===== src/rtl/spi_flash_pkg.sv =====
// Shared definitions for the SPI NOR-flash READ responder.
//   CMD_READ            : the only command byte the responder serves
//   state_t             : transaction state encoding
//   DEFAULT_ADDR_WIDTH  : default flash address width in bits
package spi_flash_pkg;

  localparam logic [7:0] CMD_READ           = 8'h03;
  localparam int         DEFAULT_ADDR_WIDTH = 24;

  typedef enum logic [2:0] {
    IDLE   = 3'd0,
    CMD    = 3'd1,
    ADDR0  = 3'd2,
    ADDR1  = 3'd3,
    ADDR2  = 3'd4,
    DATA   = 3'd5,
    IGNORE = 3'd6
  } state_t;

endpackage


===== src/rtl/spi_flash_responder_edge_sync.sv =====
// Brings the asynchronous SPI pins into the clk domain and flags sclk edges.
// Ports:
//   clk, reset              : system clock, async active-high reset
//   spi_cs/spi_sclk/spi_mosi: raw SPI pins
//   sclk_rise / sclk_fall   : one-cycle pulses on synchronised sclk edges
//   cs_active               : synchronised chip select, asserted high
//   mosi_s                  : synchronised mosi, aligned with the sclk edges
module spi_edge_sync #(
  parameter int SYNC_STAGES = 2
) (
  input  logic clk,
  input  logic reset,
  input  logic spi_cs,
  input  logic spi_sclk,
  input  logic spi_mosi,
  output logic sclk_rise,
  output logic sclk_fall,
  output logic cs_active,
  output logic mosi_s
);

  logic [SYNC_STAGES-1:0] cs_q;
  logic [SYNC_STAGES-1:0] sclk_q;
  logic [SYNC_STAGES-1:0] mosi_q;
  logic                   sclk_d;

  // Pins reset to their idle levels (cs deselected, sclk high in mode 3)
  // so leaving reset never fabricates an edge or a selection.
  always_ff @(posedge clk or posedge reset) begin
    if (reset) begin
      cs_q   <= '1;
      sclk_q <= '1;
      mosi_q <= '0;
      sclk_d <= 1'b1;
    end else begin
      cs_q   <= {cs_q[SYNC_STAGES-2:0], spi_cs};
      sclk_q <= {sclk_q[SYNC_STAGES-2:0], spi_sclk};
      mosi_q <= {mosi_q[SYNC_STAGES-2:0], spi_mosi};
      sclk_d <= sclk_q[SYNC_STAGES-1];
    end
  end

  assign sclk_rise = sclk_q[SYNC_STAGES-1] & ~sclk_d;
  assign sclk_fall = ~sclk_q[SYNC_STAGES-1] & sclk_d;
  assign cs_active = ~cs_q[SYNC_STAGES-1];
  assign mosi_s    = mosi_q[SYNC_STAGES-1];

endmodule


===== src/rtl/spi_flash_responder.sv =====
// SPI mode-3 target emulating a serial NOR flash that answers READ (0x03).
// Bytes are fetched from a synchronous byte-wide memory port and streamed
// out MSB first in ascending address order.
// Ports:
//   clk, reset        : system clock, async active-high reset
//   spi_cs            : chip select, active low
//   spi_sclk          : SPI clock, idles high
//   spi_mosi          : master-out data, MSB first
//   spi_miso          : target-out data (1 when not streaming)
//   mem_addr          : byte address presented with mem_rd
//   mem_rd            : one-cycle read strobe
//   mem_rdata         : read data, valid one clk after mem_rd
//   busy              : synchronised chip select active
//   cmd_err           : one-cycle pulse when an unsupported command completes
//
// state  | meaning
// IDLE   | deselected, miso held 1
// CMD    | shifting in the command byte
// ADDR0  | shifting in address bits [23:16]
// ADDR1  | shifting in address bits [15:8]
// ADDR2  | shifting in address bits [7:0]
// DATA   | streaming memory bytes on miso, prefetching the next one
// IGNORE | unsupported command, wait for deselect
module spi_flash_responder
  import spi_flash_pkg::*;
#(
  parameter int ADDR_WIDTH  = DEFAULT_ADDR_WIDTH,
  parameter int SYNC_STAGES = 2
) (
  input  logic                  clk,
  input  logic                  reset,
  input  logic                  spi_cs,
  input  logic                  spi_sclk,
  input  logic                  spi_mosi,
  output logic                  spi_miso,
  output logic [ADDR_WIDTH-1:0] mem_addr,
  output logic                  mem_rd,
  input  logic [7:0]            mem_rdata,
  output logic                  busy,
  output logic                  cmd_err
);

  logic sclk_rise;
  logic sclk_fall;
  logic cs_active;
  logic mosi_s;

  spi_edge_sync #(
    .SYNC_STAGES(SYNC_STAGES)
  ) u_edge_sync (
    .clk      (clk),
    .reset    (reset),
    .spi_cs   (spi_cs),
    .spi_sclk (spi_sclk),
    .spi_mosi (spi_mosi),
    .sclk_rise(sclk_rise),
    .sclk_fall(sclk_fall),
    .cs_active(cs_active),
    .mosi_s   (mosi_s)
  );

  state_t      state;
  state_t      next_state;
  logic [2:0]  bit_cnt;
  logic [6:0]  rx_sr;
  logic [22:0] addr_sr;
  logic [7:0]  tx_sr;
  logic        load_pending;

  logic        byte_done;
  logic        rd_first;
  logic        rd_next;
  logic        err_now;
  logic [7:0]  rx_byte;
  logic [23:0] addr_full;

  // Values as they will stand once the bit arriving this cycle is included.
  assign rx_byte   = {rx_sr, mosi_s};
  assign addr_full = {addr_sr, mosi_s};

  always_ff @(posedge clk or posedge reset) begin
    if (reset) begin
      state <= IDLE;
    end else begin
      state <= next_state;
    end
  end

  // Deselect overrides everything, which also discards any sclk edge that
  // shows up in the same synchronised cycle.
  always_comb begin
    next_state = state;
    byte_done  = cs_active && sclk_rise && (bit_cnt == 3'd7);
    rd_first   = 1'b0;
    rd_next    = 1'b0;
    err_now    = 1'b0;
    if (!cs_active) begin
      next_state = IDLE;
    end else begin
      case (state)
        IDLE:    next_state = CMD;
        CMD: begin
          if (byte_done) begin
            if (rx_byte == CMD_READ) begin
              next_state = ADDR0;
            end else begin
              next_state = IGNORE;
              err_now    = 1'b1;
            end
          end
        end
        ADDR0:   if (byte_done) next_state = ADDR1;
        ADDR1:   if (byte_done) next_state = ADDR2;
        ADDR2: begin
          if (byte_done) begin
            next_state = DATA;
            rd_first   = 1'b1;
          end
        end
        DATA:    rd_next = byte_done;
        IGNORE:  next_state = IGNORE;
        default: next_state = IDLE;
      endcase
    end
  end

  always_ff @(posedge clk or posedge reset) begin
    if (reset) begin
      bit_cnt      <= '0;
      rx_sr        <= '0;
      addr_sr      <= '0;
      tx_sr        <= '0;
      load_pending <= 1'b0;
      mem_addr     <= '0;
      mem_rd       <= 1'b0;
      cmd_err      <= 1'b0;
      spi_miso     <= 1'b1;
    end else begin
      mem_rd       <= rd_first | rd_next;
      load_pending <= rd_first | rd_next;
      cmd_err      <= err_now;

      if (rd_first) begin
        mem_addr <= addr_full[ADDR_WIDTH-1:0];
      end else if (rd_next) begin
        mem_addr <= mem_addr + ADDR_WIDTH'(1);
      end

      if (!cs_active || state == IDLE) begin
        bit_cnt <= '0;
      end else if (sclk_rise) begin
        bit_cnt <= bit_cnt + 3'd1;
      end

      if (cs_active && sclk_rise) begin
        rx_sr <= rx_byte[6:0];
        if (state inside {ADDR0, ADDR1, ADDR2}) begin
          addr_sr <= addr_full[22:0];
        end
      end

      // A read answered after deselect is dropped rather than loaded.
      if (cs_active && load_pending) begin
        tx_sr <= mem_rdata;
      end else if (cs_active && state == DATA && sclk_fall) begin
        tx_sr <= {tx_sr[6:0], 1'b0};
      end

      if (!cs_active || state != DATA) begin
        spi_miso <= 1'b1;
      end else if (sclk_fall) begin
        spi_miso <= tx_sr[7];
      end
    end
  end

  assign busy = cs_active;

endmodule


===== config.mk =====
export PLATFORM = asap7
export DESIGN_NAME = spi_flash_responder
export DESIGN_NICKNAME = d
export VERILOG_FILES = /design/src/rtl/spi_flash_pkg.sv /design/src/rtl/spi_flash_responder_edge_sync.sv /design/src/rtl/spi_flash_responder.sv
export SDC_FILE = /design/constraint.sdc
export NUM_CORES = 1
export LEC_CHECK = 0
export BUFFER_PORTS_ARGS = -buffer_cell BUFx2_ASAP7_75t_R
export CAP_MARGIN = 30
export CORE_UTILIZATION = 55
export CORNER = TC
export DETAILED_ROUTE_END_ITERATION = 6
export GPL_ROUTABILITY_DRIVEN = 0
export HOLD_SLACK_MARGIN = 12.0
export PLACE_DENSITY = 0.82
export SETUP_SLACK_MARGIN = 5.0
export SLEW_MARGIN = 20
export SYNTH_ARGS = -nofsm -noshare
export SYNTH_HDL_FRONTEND = slang
export SYNTH_SLANG_ARGS = --single-unit
export TNS_END_PERCENT = 20

===== constraint.sdc =====
# times in ps, capacitances in fF
create_clock -name clk -period 1070 [get_ports clk]
set_input_delay 267.5 -clock clk [delete_from_list [all_inputs] [get_ports clk]]
set_output_delay 267.5 -clock clk [all_outputs]
set_load 1 [all_outputs]

======== Yosys cells after proc, flatten, opt, wreduce, memory -nomap -nowiden ========
Index checks and enable logic that the tools add are counted.
cells by class
  $add $sub $neg .......................... 2
  multiply operators ...................... 0
  divide/modulo/power cells ............... 0
  magnitude comparators ................... 0
  eq/ne operators ......................... 14
  shift operators ......................... 0
  muxes and demuxes ....................... 24
  bitwise logic cells ..................... 6
  reductions and logical operators ........ 15
operator list
  operator                 number
  $mux W24                 2
  $add A24 B1 Y24 const B  1
  $mux W3                  8
  $pmux W3 S7              1
  $mux W8                  2
  $eq A3 B3 Y1 const B     4
  $ne A3 B2 Y1 const B     4
  $mux W1                  11
  $eq A8 B2 Y1 const B     1
  $reduce_bool A2 Y1       4
  $eq A3 B2 Y1 const B     2
  $logic_and A1 B1 Y1      5
  $reduce_and A5 Y1        1
  $add A3 B1 Y3 const B    1
  $eq A3 B1 Y1 const B     1
  $logic_not A3 Y1         1
  $ne A3 B3 Y1 const B     1
  $not A1 Y1               3
  $reduce_bool A3 Y1       1
  $and A1 B1 Y1            2
  $logic_or A1 B1 Y1       2
  $ne A2 B1 Y1 const B     1
  $reduce_and A2 Y1        1
  $or A1 B1 Y1             1
storage, ports and cells
  flip-flop bits (word level) ............. 78
  bits in latches ......................... 0
  memory bits (writable) .................. 0
  bits in read-only memories .............. 0
  input port bits ......................... 13
  output and inout bits ................... 28
  logic and storage cells ................. 74
  memories ................................ 0

======== Depth between registers and ports, before layout ========
Gate-level depths: netlist of the first run.
  depth in word-level cells ............... 8
  mapped depth ............................ 9
  gate-level depth less buffers ........... 6

======== Modules after synthesis ========
Synthesis of the first run repeated with hierarchy kept, for this count alone.
unflattened totals
  cells, all modules ...................... 399
  area total of the unflattened synthesis .. 58.422 µm²
by module, submodules not included
  module               times used  cells each  area each (µm²)  sequential area each (µm²)
  spi_flash_responder  1           383         55.185           26.915
  spi_edge_sync        1           16          3.237            2.654

======== Worst setup path after synthesis of the first run ========
OpenSTA, ideal clock, no wires.
  path type ............................... flip-flop to output port
  from .................................... register mem_addr[7]
  to ...................................... output mem_addr[7]
  arrival ................................. 92.4 ps
  required time ........................... 802.5 ps
  path slack .............................. 710.1 ps
  cell stages (with the launch flop) ...... 2
  path buffers ............................ 0
  cell sequence ........................... DFFASRHQNx1 > INVx1
RTL lines
  item                    RTL line                    text
  start, declared         spi_flash_responder.sv:36   output logic [ADDR_WIDTH-1:0] mem_addr,
  start signal, assigned  spi_flash_responder.sv:144  mem_addr <= addr_full[ADDR_WIDTH-1:0];
  start signal, assigned  spi_flash_responder.sv:146  mem_addr <= mem_addr + ADDR_WIDTH'(1);
No word-level cell between the ends.

======== Final worst setup path of the first run ========
  from .................................... register u_edge_sync.cs_q[1]
  to ...................................... output busy
between the ends
  cells in the longest elaborated chain, start to end .. 1
RTL lines
  item                    RTL line                             text
  start, declared         spi_flash_responder_edge_sync.sv:22  logic [SYNC_STAGES-1:0] cs_q;
  start signal, assigned  spi_flash_responder_edge_sync.sv:36  cs_q <= {cs_q[SYNC_STAGES-2:0], spi_cs};
  $not A1 Y1              spi_flash_responder_edge_sync.sv:45  assign cs_active = ~cs_q[SYNC_STAGES-1];
  end, declared           spi_flash_responder.sv:39            output logic busy,
No other way between the ends.

==> results of run 1 <==
## synth_stat cells, types with 2 or more instances
cell type,n
AND5x1,2
AND3x1,8
OR2x2,5
NOR2x1,12
AOI211x1,2
AO221x1,5
OAI22x1,3
INVx2,3
OAI21x1,10
AO32x1,15
OR4x2,2
AND4x1,8
INVx1,59
NAND3x1,2
NAND2x1,34
AOI21x1,16
OA21x2,29
OR5x1,2
DFFASRHQNx1,78
AND2x2,16
OA211x2,9
OR4x1,9
BUFx3,2
OR3x1,14
AO21x1,27
BUFx2,18
## cell families after synthesis
logic type                count (synthesis)  synth area share [%]
DFF                                      78                  50.8
buffers and inverters                    83                  7.54
xor gates and xnor gates                  2                 0.551
AOI/OAI and AO/OA                       119                  22.6
and+or+nand+nor                         115                  18.4
other                                     1                0.0752
## sequential cells by signal, indices dropped and copies added (netlist names)
register / count
addr_sr: 23
bit_cnt: 3
cmd_err: 1
load_pending: 1
mem_addr: 24
rx_sr: 7
spi_miso: 1
state: 3
tx_sr: 8
u_edge_sync.cs_q: 2
u_edge_sync.mosi_q: 2
u_edge_sync.sclk_d: 1
u_edge_sync.sclk_q: 2
## area by class of cell
type	instances	area, µm²
multi-input cells	236	24.2
well taps	74	2.16
clock inverters	4	0.306
clock buffers	12	1.27
tie cells	78	3.41
inverters	62	2.77
repair buffers	41	3.00
flip-flops and latches	78	29.6
fillers	512	35.3
## metal layers
metal	track usage [%]	up-vias	share of wire [%]	wire [µm]
M1	-	1505	-	-
M2	20.8	2266	37	397
M3	17.8	284	50	526
M4	2.13	38	9.8	104
M5	3.08	0	3.1	33
M6	0	0	0	0
M7	0	-	0	0
## worst max-delay path by stage
stage	cells after the start	from	to
2_1_floorplan	1	reset	spi_miso
3_3_place_gp	3	reset	mem_addr[21]
3_5_place_dp	3	reset	mem_addr[22]
4_1_cts	1	u_edge_sync.cs_q[1]	busy
5_1_grt	1	u_edge_sync.cs_q[1]	busy
6_report	1	u_edge_sync.cs_q[1]	busy
## power breakdown
part,internal (W),switching [W],leakage [nW]
Clock,0.0000217,0.0000302,1.87
Sequential,0.0000565,0.00000238,12.1
Combinational,0.00000254,0.00000575,34.9
Total,0.0000808,0.0000383,48.9
## through the flow
| step | util [%] | cells | total power, W | worst slack [ps] | hold WS, ps |
|---|---|---|---|---|---|
| global route | 65.4 | 585 | 0.000123 | 590 | 45.8 |
| CTS | 65.4 | 585 | 0.000120 | 599 | 45.1 |
| detailed placement | 63.8 | 569 | 0.0000692 | 654 | 47.5 |
| finish | 65.4 | 585 | 0.000119 | 600 | 44.9 |
| floorplan | - | 475 | 0.0000676 | 496 | 46.6 |
| global placement | 63.8 | 569 | 0.0000690 | 656 | 47.1 |
==> impl_metrics.ini, run 1 <==
[clock_network]
cts_resized = 0
cts_max_level = 3
cts_setup_buffers = 0
cts_tree = done
path_clk_slew_ps = 37
max-clock-path-buffers = 2
cts_inserted_buffers = 9
cts_root_buf = BUFx2
clkLatencyLatePin_ps = 67
cts_sinks = 78
holdBufCountCts = 0

[finish]
fin_area_um2 = 66.7
area_growth_pct = 14.6
drive_gt1_share_pct = 24.9
final_nets = 519
mostFrequentLayoutCells = DFFASRHQNx1, TIEHIx1, INVx1
diodes = 0

[critical_path]
r2r_setup_slack_ps = 706
endpoint_kind = output pin
startpoint_type = flip-flop
critical_path_peak_fanout = 12
reg2reg_from = state[2]
path_class = reg2out
worstPathCellList = BUFx2
critPathTopFamily = flip-flops
crit_slowest_cell = DFFASRHQNx1
timing.rr.end = mem_addr[18]
cp_num_buf_inv = 1
max_stage_delay_ps = 98
crit_arrival_ps = 202
critical_path_required_ps = 803
r2r_cells = 5

[floorplanning]
core-area_um2 = 102
die_area_um2 = 151
ios = 41
start_util_pct = 57.1
die_w_um = 12.3
rows = 37
die_height_um = 12.3

[synth]
yosysTopAreaCell = DFFASRHQNx1
netlist_instances = 398
avgSynthCellArea_um2 = 0.146
netlist-cell-type-count = 34
ys_seq_elements = 78
synthArstFlopShare_pct = 100
synthFlopType = DFFASRHQNx1
synth_area_leaders = DFFASRHQNx1, NAND2x1, OA21x2, INVx1, AO21x1
synth_top_area_share_pct = 50.8
synth_area_um2 = 58.2
ys_seq_area_share_pct = 50.8
ys_warn_count = 1

[min_path]
hold_class = reg2reg
hold_path_end = u_edge_sync.mosi_q[1]
hold_depth = 1
holdCritStartpoint = u_edge_sync.mosi_q[0]

[sta]
relSlewSlack_pct = 35.5
tns_ps = 0
fmax_mhz = 2130
slew_violations = 0
rsz0062_at_grt = no
skew_ps = 6.69
hold_viol = 0
period_share_pct = 43.9
setup_violations = 0
period_needed_ps = 470
tightest_slew_ps = 207

[run_status]
status = complete, no violations

[global_route]
grt_pass1_wl_mm = 1.76
grt.overflow.total = 0
track_usage_pct = 8.88
grt_max_degree = 59
grt_pass1_vias = 3790

[routing]
dr.pass1.iters = 4
post_drt_wl_per_cell_um = 1.82
vias = 4093
route.detailed.drc = 0
routed_wirelength_mm = 1.06
ant_nets = 0
routed_via_density = 7.00
first_iter_violations = 119

[placed_design]
port_buffers = 40
dpl_cell_area_um2 = 65.1
hpwl_um = 742

[power]
leakagePower_nw = 48.9
powerDensity_nw_per_um2 = 1790
ir_worst_vdd_mv = 1.29

[run]
maxCapViolCount = 0
(Power assumes the default switching activity.)
==> inputs of run 2 (changes only) <==
--- a/config.mk
+++ b/config.mk
@@ -7,12 +7,12 @@
 export LEC_CHECK = 0
 export BUFFER_PORTS_ARGS = -buffer_cell BUFx2_ASAP7_75t_R
 export CAP_MARGIN = 30
-export CORE_UTILIZATION = 55
+export CORE_UTILIZATION = 54
 export CORNER = TC
 export DETAILED_ROUTE_END_ITERATION = 6
 export GPL_ROUTABILITY_DRIVEN = 0
 export HOLD_SLACK_MARGIN = 12.0
-export PLACE_DENSITY = 0.82
+export PLACE_DENSITY = 0.84
 export SETUP_SLACK_MARGIN = 5.0
 export SLEW_MARGIN = 20
 export SYNTH_ARGS = -nofsm -noshare
==> constraint.sdc (replaced) <==
# times in ps, capacitances in fF
create_clock -name clk -period 410 [get_ports clk]
set_input_delay 102.5 -clock clk [delete_from_list [all_inputs] [get_ports clk]]
set_output_delay 102.5 -clock clk [all_outputs]
set_load 1 [all_outputs]
==> run 2 against run 1 <==
Against the previous run:
- die area grew 1.6%
- first-iteration DRC count grew 7.6%
- wire length is essentially flat
- global-route usage shrank 0.12 points
- largest cell class unchanged
- clock skew shrank 0.59 ps
- sequential share of layout area shrank 0.38 points
- clock-buffer cell count grew 1
==> impl_metrics.ini, run 2 (synthesis results as in run 1) <==
[routing]
dr.pass1.iters = 4
post_drt_wl_per_cell_um = 1.80
first_iter_violations = 128
wirelength_m2_um = 377
routed_wirelength_mm = 1.06
vias = 4185
route.detailed.drc = 0
wl_m4_um = 112
routed_via_density = 7.09
m3RoutedLength_um = 534
ant_nets = 0

[critical_path]
path_class = reg2reg
crit_arrival_ps = 405
r2r_setup_slack_ps = 53
startpoint_type = flip-flop
critical_path_required_ps = 459
worstPathCellList = INVx1 > AND4x1 > AND2x2 > AND5x1 > AO221x1
crit_slowest_cell = DFFASRHQNx1
cp_num_buf_inv = 1
max_stage_delay_ps = 95
endpoint_kind = flip-flop
critPathTopFamily = simple AND/OR/NAND/NOR gates
critical_path_peak_fanout = 31

[power]
power_w = 0.000319
ir_worst_vdd_mv = 1.93
clkPwrFrac_pct = 44.9
leakagePower_nw = 49.9
p_sw_w = 0.000100
pwr-share-seq_pct = 48.0
powerDensity_nw_per_um2 = 4750
p_int_w = 0.000219
combPwrFrac_pct = 7.0
sw_frac_of_total_pct = 31.4

[finish]
final_nets = 522
drive_gt1_share_pct = 25.3
diodes = 0
fin_area_um2 = 67.2
mostFrequentLayoutCells = DFFASRHQNx1, TIEHIx1, INVx1
largest_register_ff_count = 24
final_core_util_pct = 63.5
reg_top3 = mem_addr x24, addr_sr x23, tx_sr x8
area_growth_pct = 15.6
regMostFlops = mem_addr

[sta]
fmax_mhz = 2800
tightest_slew_ps = 152
period_share_pct = 87.0
relSlewSlack_pct = 52.6
hold_viol = 0
slew_violations = 0
period_needed_ps = 357
skew_ps = 6.10
setup_violations = 0
tns_ps = 0
holdWs_ps = 28.7
rsz0062_at_grt = no

[clock_network]
cts_tree = done
clkLatencyLatePin_ps = 66
max-clock-path-buffers = 2
cts_resized = 0
cts_max_level = 3
cts_setup_buffers = 0
path_clk_slew_ps = 39
cts_inserted_buffers = 9
cts_root_buf = BUFx2
holdBufCountCts = 0
cts_sinks = 78

[floorplanning]
ios = 41
core-area_um2 = 106
die_area_um2 = 153
die_height_um = 12.4
rows = 38
die_w_um = 12.4
start_util_pct = 55.0

[min_path]
hold_class = in2reg

[global_route]
grt.overflow.total = 0
grt_max_degree = 49
grt_pass1_vias = 3743
track_usage_pct = 8.76
grt_pass1_wl_mm = 1.73

[placed_design]
port_buffers = 40
dpl_cell_area_um2 = 65.5
hpwl_um = 754

[run]
maxCapViolCount = 0

[run_status]
status = complete, no violations
==> run 2: changes by cell type in the layout (fill, tap and decap cells not counted) <==
cell / before / now
BUFx6f: 0 / 2
INVx3: 3 / 1
BUFx8: 0 / 1
BUFx3: 1 / 2
INVx5: 0 / 1
==> run 2: worst paths after layout <==
check,from,end,cells past startpoint
max in group asynchronous,reset,mem_addr[23],3
min reg2reg,u_edge_sync.sclk_q[0],u_edge_sync.sclk_q[1],1
max reg2reg,state[2],mem_addr[18],5
max,state[2],mem_addr[18],5
min,spi_mosi,u_edge_sync.mosi_q[0],1
min in group asynchronous,reset,tx_sr[7],2
==> run 2: cell type report <==
| class | count | area (µm²) |
|---|---|---|
| fillers | 561 | 38.6 |
| flip-flops and latches | 78 | 29.6 |
| multi-input cells | 236 | 24.2 |
| tie cells | 78 | 3.41 |
| repair buffers | 44 | 3.38 |
| inverters | 62 | 2.77 |
| well taps | 76 | 2.22 |
| clock buffers | 13 | 1.44 |
| clock inverters | 3 | 0.262 |
==> run 2: routing by layer <==
| metal | global-route usage [%] | up-vias | share of wire [%] |
|---|---|---|---|
| M1 | - | 1511 | - |
| M2 | 20.7 | 2318 | 35 |
| M3 | 17.1 | 312 | 50 |
| M4 | 2.18 | 44 | 11 |
| M5 | 3.21 | 0 | 3.7 |
| M6 | 0 | 0 | 0 |
| M7 | 0 | - | 0 |
==> run 2: metrics by stage <==
step                setup WS [ps]  instances
floorplan                    98.1        475
global placement             70.2        574
detailed placement           61.3        574
CTS                          56.2        590
global route                 40.3        590
finish                       53.4        590
==> run 2: power groups by stage <==
stage          clock network (W)  registers [W]  logic [W]
6_report                0.000143       0.000153  0.0000224
5_1_grt                 0.000151       0.000154  0.0000241
4_1_cts                 0.000144       0.000153  0.0000223
3_5_place_dp                   0       0.000159  0.0000223
3_3_place_gp                   0       0.000159  0.0000219
2_1_floorplan                  0       0.000158  0.0000184
==> inputs of run 3 (changes only) <==
--- a/config.mk
+++ b/config.mk
@@ -5,14 +5,16 @@
 export SDC_FILE = /design/constraint.sdc
 export NUM_CORES = 1
 export LEC_CHECK = 0
-export BUFFER_PORTS_ARGS = -buffer_cell BUFx2_ASAP7_75t_R
 export CAP_MARGIN = 30
-export CORE_UTILIZATION = 54
+export CELL_PAD_IN_SITES_DETAIL_PLACEMENT = 0
+export CELL_PAD_IN_SITES_GLOBAL_PLACEMENT = 2
+export CORE_UTILIZATION = 39
 export CORNER = TC
 export DETAILED_ROUTE_END_ITERATION = 6
+export DONT_BUFFER_PORTS = 1
 export GPL_ROUTABILITY_DRIVEN = 0
 export HOLD_SLACK_MARGIN = 12.0
-export PLACE_DENSITY = 0.84
+export PLACE_DENSITY = 0.83
 export SETUP_SLACK_MARGIN = 5.0
 export SLEW_MARGIN = 20
 export SYNTH_ARGS = -nofsm -noshare
==> constraint.sdc (replaced) <==
# times in ps, capacitances in fF
create_clock -name clk -period 410 [get_ports clk]
set_input_delay 20.5 -clock clk [delete_from_list [all_inputs] [get_ports clk]]
set_output_delay 20.5 -clock clk [all_outputs]
set_load 1 [all_outputs]
==> run 3 against run 2 <==
Against the previous run:
- non-clock buffer count is 1 higher
- wire length is 10% higher
- global-route usage down 1.2 points
- clock power grew 5%
- critical endpoint is now mem_addr[23]
- largest power group unchanged
- critical path depth up 1
- die area is 32% higher
- highest routed layer unchanged
==> impl_metrics.ini, run 3 (synthesis results as in run 1) <==
[sta]
slew_violations = 0
relSlewSlack_pct = 39.9
period_needed_ps = 350
hold_viol = 0
tns_ps = 0
tightest_slew_ps = 192
rsz0062_at_grt = no
skew_ps = 4.38
period_share_pct = 85.3
setup_violations = 0
fmax_mhz = 2860

[global_route]
grt.overflow.total = 0
track_usage_pct = 7.56
grt_max_degree = 61
grt_pass1_wl_mm = 1.89
grt_pass1_vias = 3815

[critical_path]
worstPathCellList = INVx2 > OR5x1 > OR4x2 > INVx2 > OA22x2 > NAND3x1
max_stage_delay_ps = 79
startpoint_type = flip-flop
path_class = reg2reg
critical_path_peak_fanout = 15
endpoint_kind = flip-flop
crit_arrival_ps = 408
critical_path_required_ps = 468
cp_common_cell = INVx2
crit_slowest_cell = OR4x2

[power]
sw_frac_of_total_pct = 29.0
ir_worst_vdd_mv = 1.36
pwr-share-seq_pct = 46.9
p_int_w = 0.000234
p_sw_w = 0.0000956
powerDensity_nw_per_um2 = 4870
combPwrFrac_pct = 7.5
leakagePower_nw = 48.9
clkPwrFrac_pct = 45.6

[finish]
reg_top3 = mem_addr x24, addr_sr x23, tx_sr x8
largest_register_ff_count = 24
final_core_util_pct = 46.8
final_nets = 523
regMostFlops = mem_addr
drive_gt1_share_pct = 25.1
fin_area_um2 = 67.6
mostFrequentLayoutCells = DFFASRHQNx1, TIEHIx1, INVx1
area_growth_pct = 16.2
diodes = 0
n_fill_cell = 774

[placed_design]
hpwl_um = 797
dpl_cell_area_um2 = 62.9
port_buffers = 0

[clock_network]
clkLatencyLatePin_ps = 64
cts_sinks = 78
cts_max_level = 3
max-clock-path-buffers = 2
cts_resized = 0
cts_tree = done
cts_inserted_buffers = 9
path_clk_slew_ps = 24
cts_root_buf = BUFx4

[routing]
dr.pass1.iters = 4
wl_m4_um = 91
ant_nets = 0
route.detailed.drc = 0
wirelength_m2_um = 469
routed_via_density = 6.77
m3RoutedLength_um = 567
first_iter_violations = 93
topRoutingLayerUsed = M5
post_drt_wl_per_cell_um = 1.95
vias = 4070
routed_wirelength_mm = 1.17

[floorplanning]
die_height_um = 14.2
rows = 44
die_w_um = 14.2
die_area_um2 = 202
core-area_um2 = 144
start_util_pct = 40.3
ios = 41

[min_path]
hold_class = in2reg

[run]
maxCapViolCount = 0

[run_status]
status = complete, no violations
[run 3: layer usage]
layer | track usage [%] | vias up
M1 | - | 1511
M2 | 17.0 | 2336
M3 | 14.6 | 184
M4 | 2.77 | 39
M5 | 2.80 | 0
M6 | 0 | 0
M7 | 0 | -
[run 3: timing repair]
action,in CTS,in global routing
setup buffers,0,0
hold buffers,40,1
hold endpoints to repair,29,1
[run 3: area by class of cell]
class,count,area [µm²],share of cell area (%)
clock buffers,14,1.72,2.54
inverters,62,2.77,4.10
multi-input cells,236,24.2,35.8
flip-flops and latches,78,29.6,43.7
well taps,88,2.57,3.80
tie cells,78,3.41,5.05
repair buffers,45,3.40,5.02
[run 3: critical path, delay by kind of cell, from the launching register on]
kind,cells,cell delay [ps]
buffers and inverters,2,72
AOI/OAI and AO/OA,1,35
and+or+nand+nor,3,156
DFF,1,73
[run 3: final timing paths]
kind	start	to	slack [ps]	cells past startpoint
min	mem_rdata[1]	tx_sr[1]	17	5
max in group asynchronous	reset	rx_sr[5]	319	5
max	u_edge_sync.sclk_d	mem_addr[23]	60	6
min in group asynchronous	reset	tx_sr[3]	22	5
min reg2reg	u_edge_sync.cs_q[0]	u_edge_sync.cs_q[1]	46	1
max reg2reg	u_edge_sync.sclk_d	mem_addr[23]	60	6
[run 3: stage by stage]
stage,total power (W),instances,hold WS (ps),setup slack (ps)
after floorplan,0.000176,475,10.1,82.8
after global placement,0.000178,546,10.2,69.0
after detailed placement,0.000179,546,10.2,66.7
after CTS,0.000331,600,12.6,63.3
after global routing,0.000340,601,13.3,48.2
final,0.000329,601,17.0,60.2
[run 3: power by group through the flow]
stage | logic, W | clock network (W) | registers, W
5_1_grt | 0.0000268 | 0.000158 | 0.000155
3_5_place_dp | 0.0000198 | 0 | 0.000159
2_1_floorplan | 0.0000184 | 0 | 0.000158
6_report | 0.0000248 | 0.000150 | 0.000154
3_3_place_gp | 0.0000195 | 0 | 0.000159
4_1_cts | 0.0000247 | 0.000151 | 0.000154
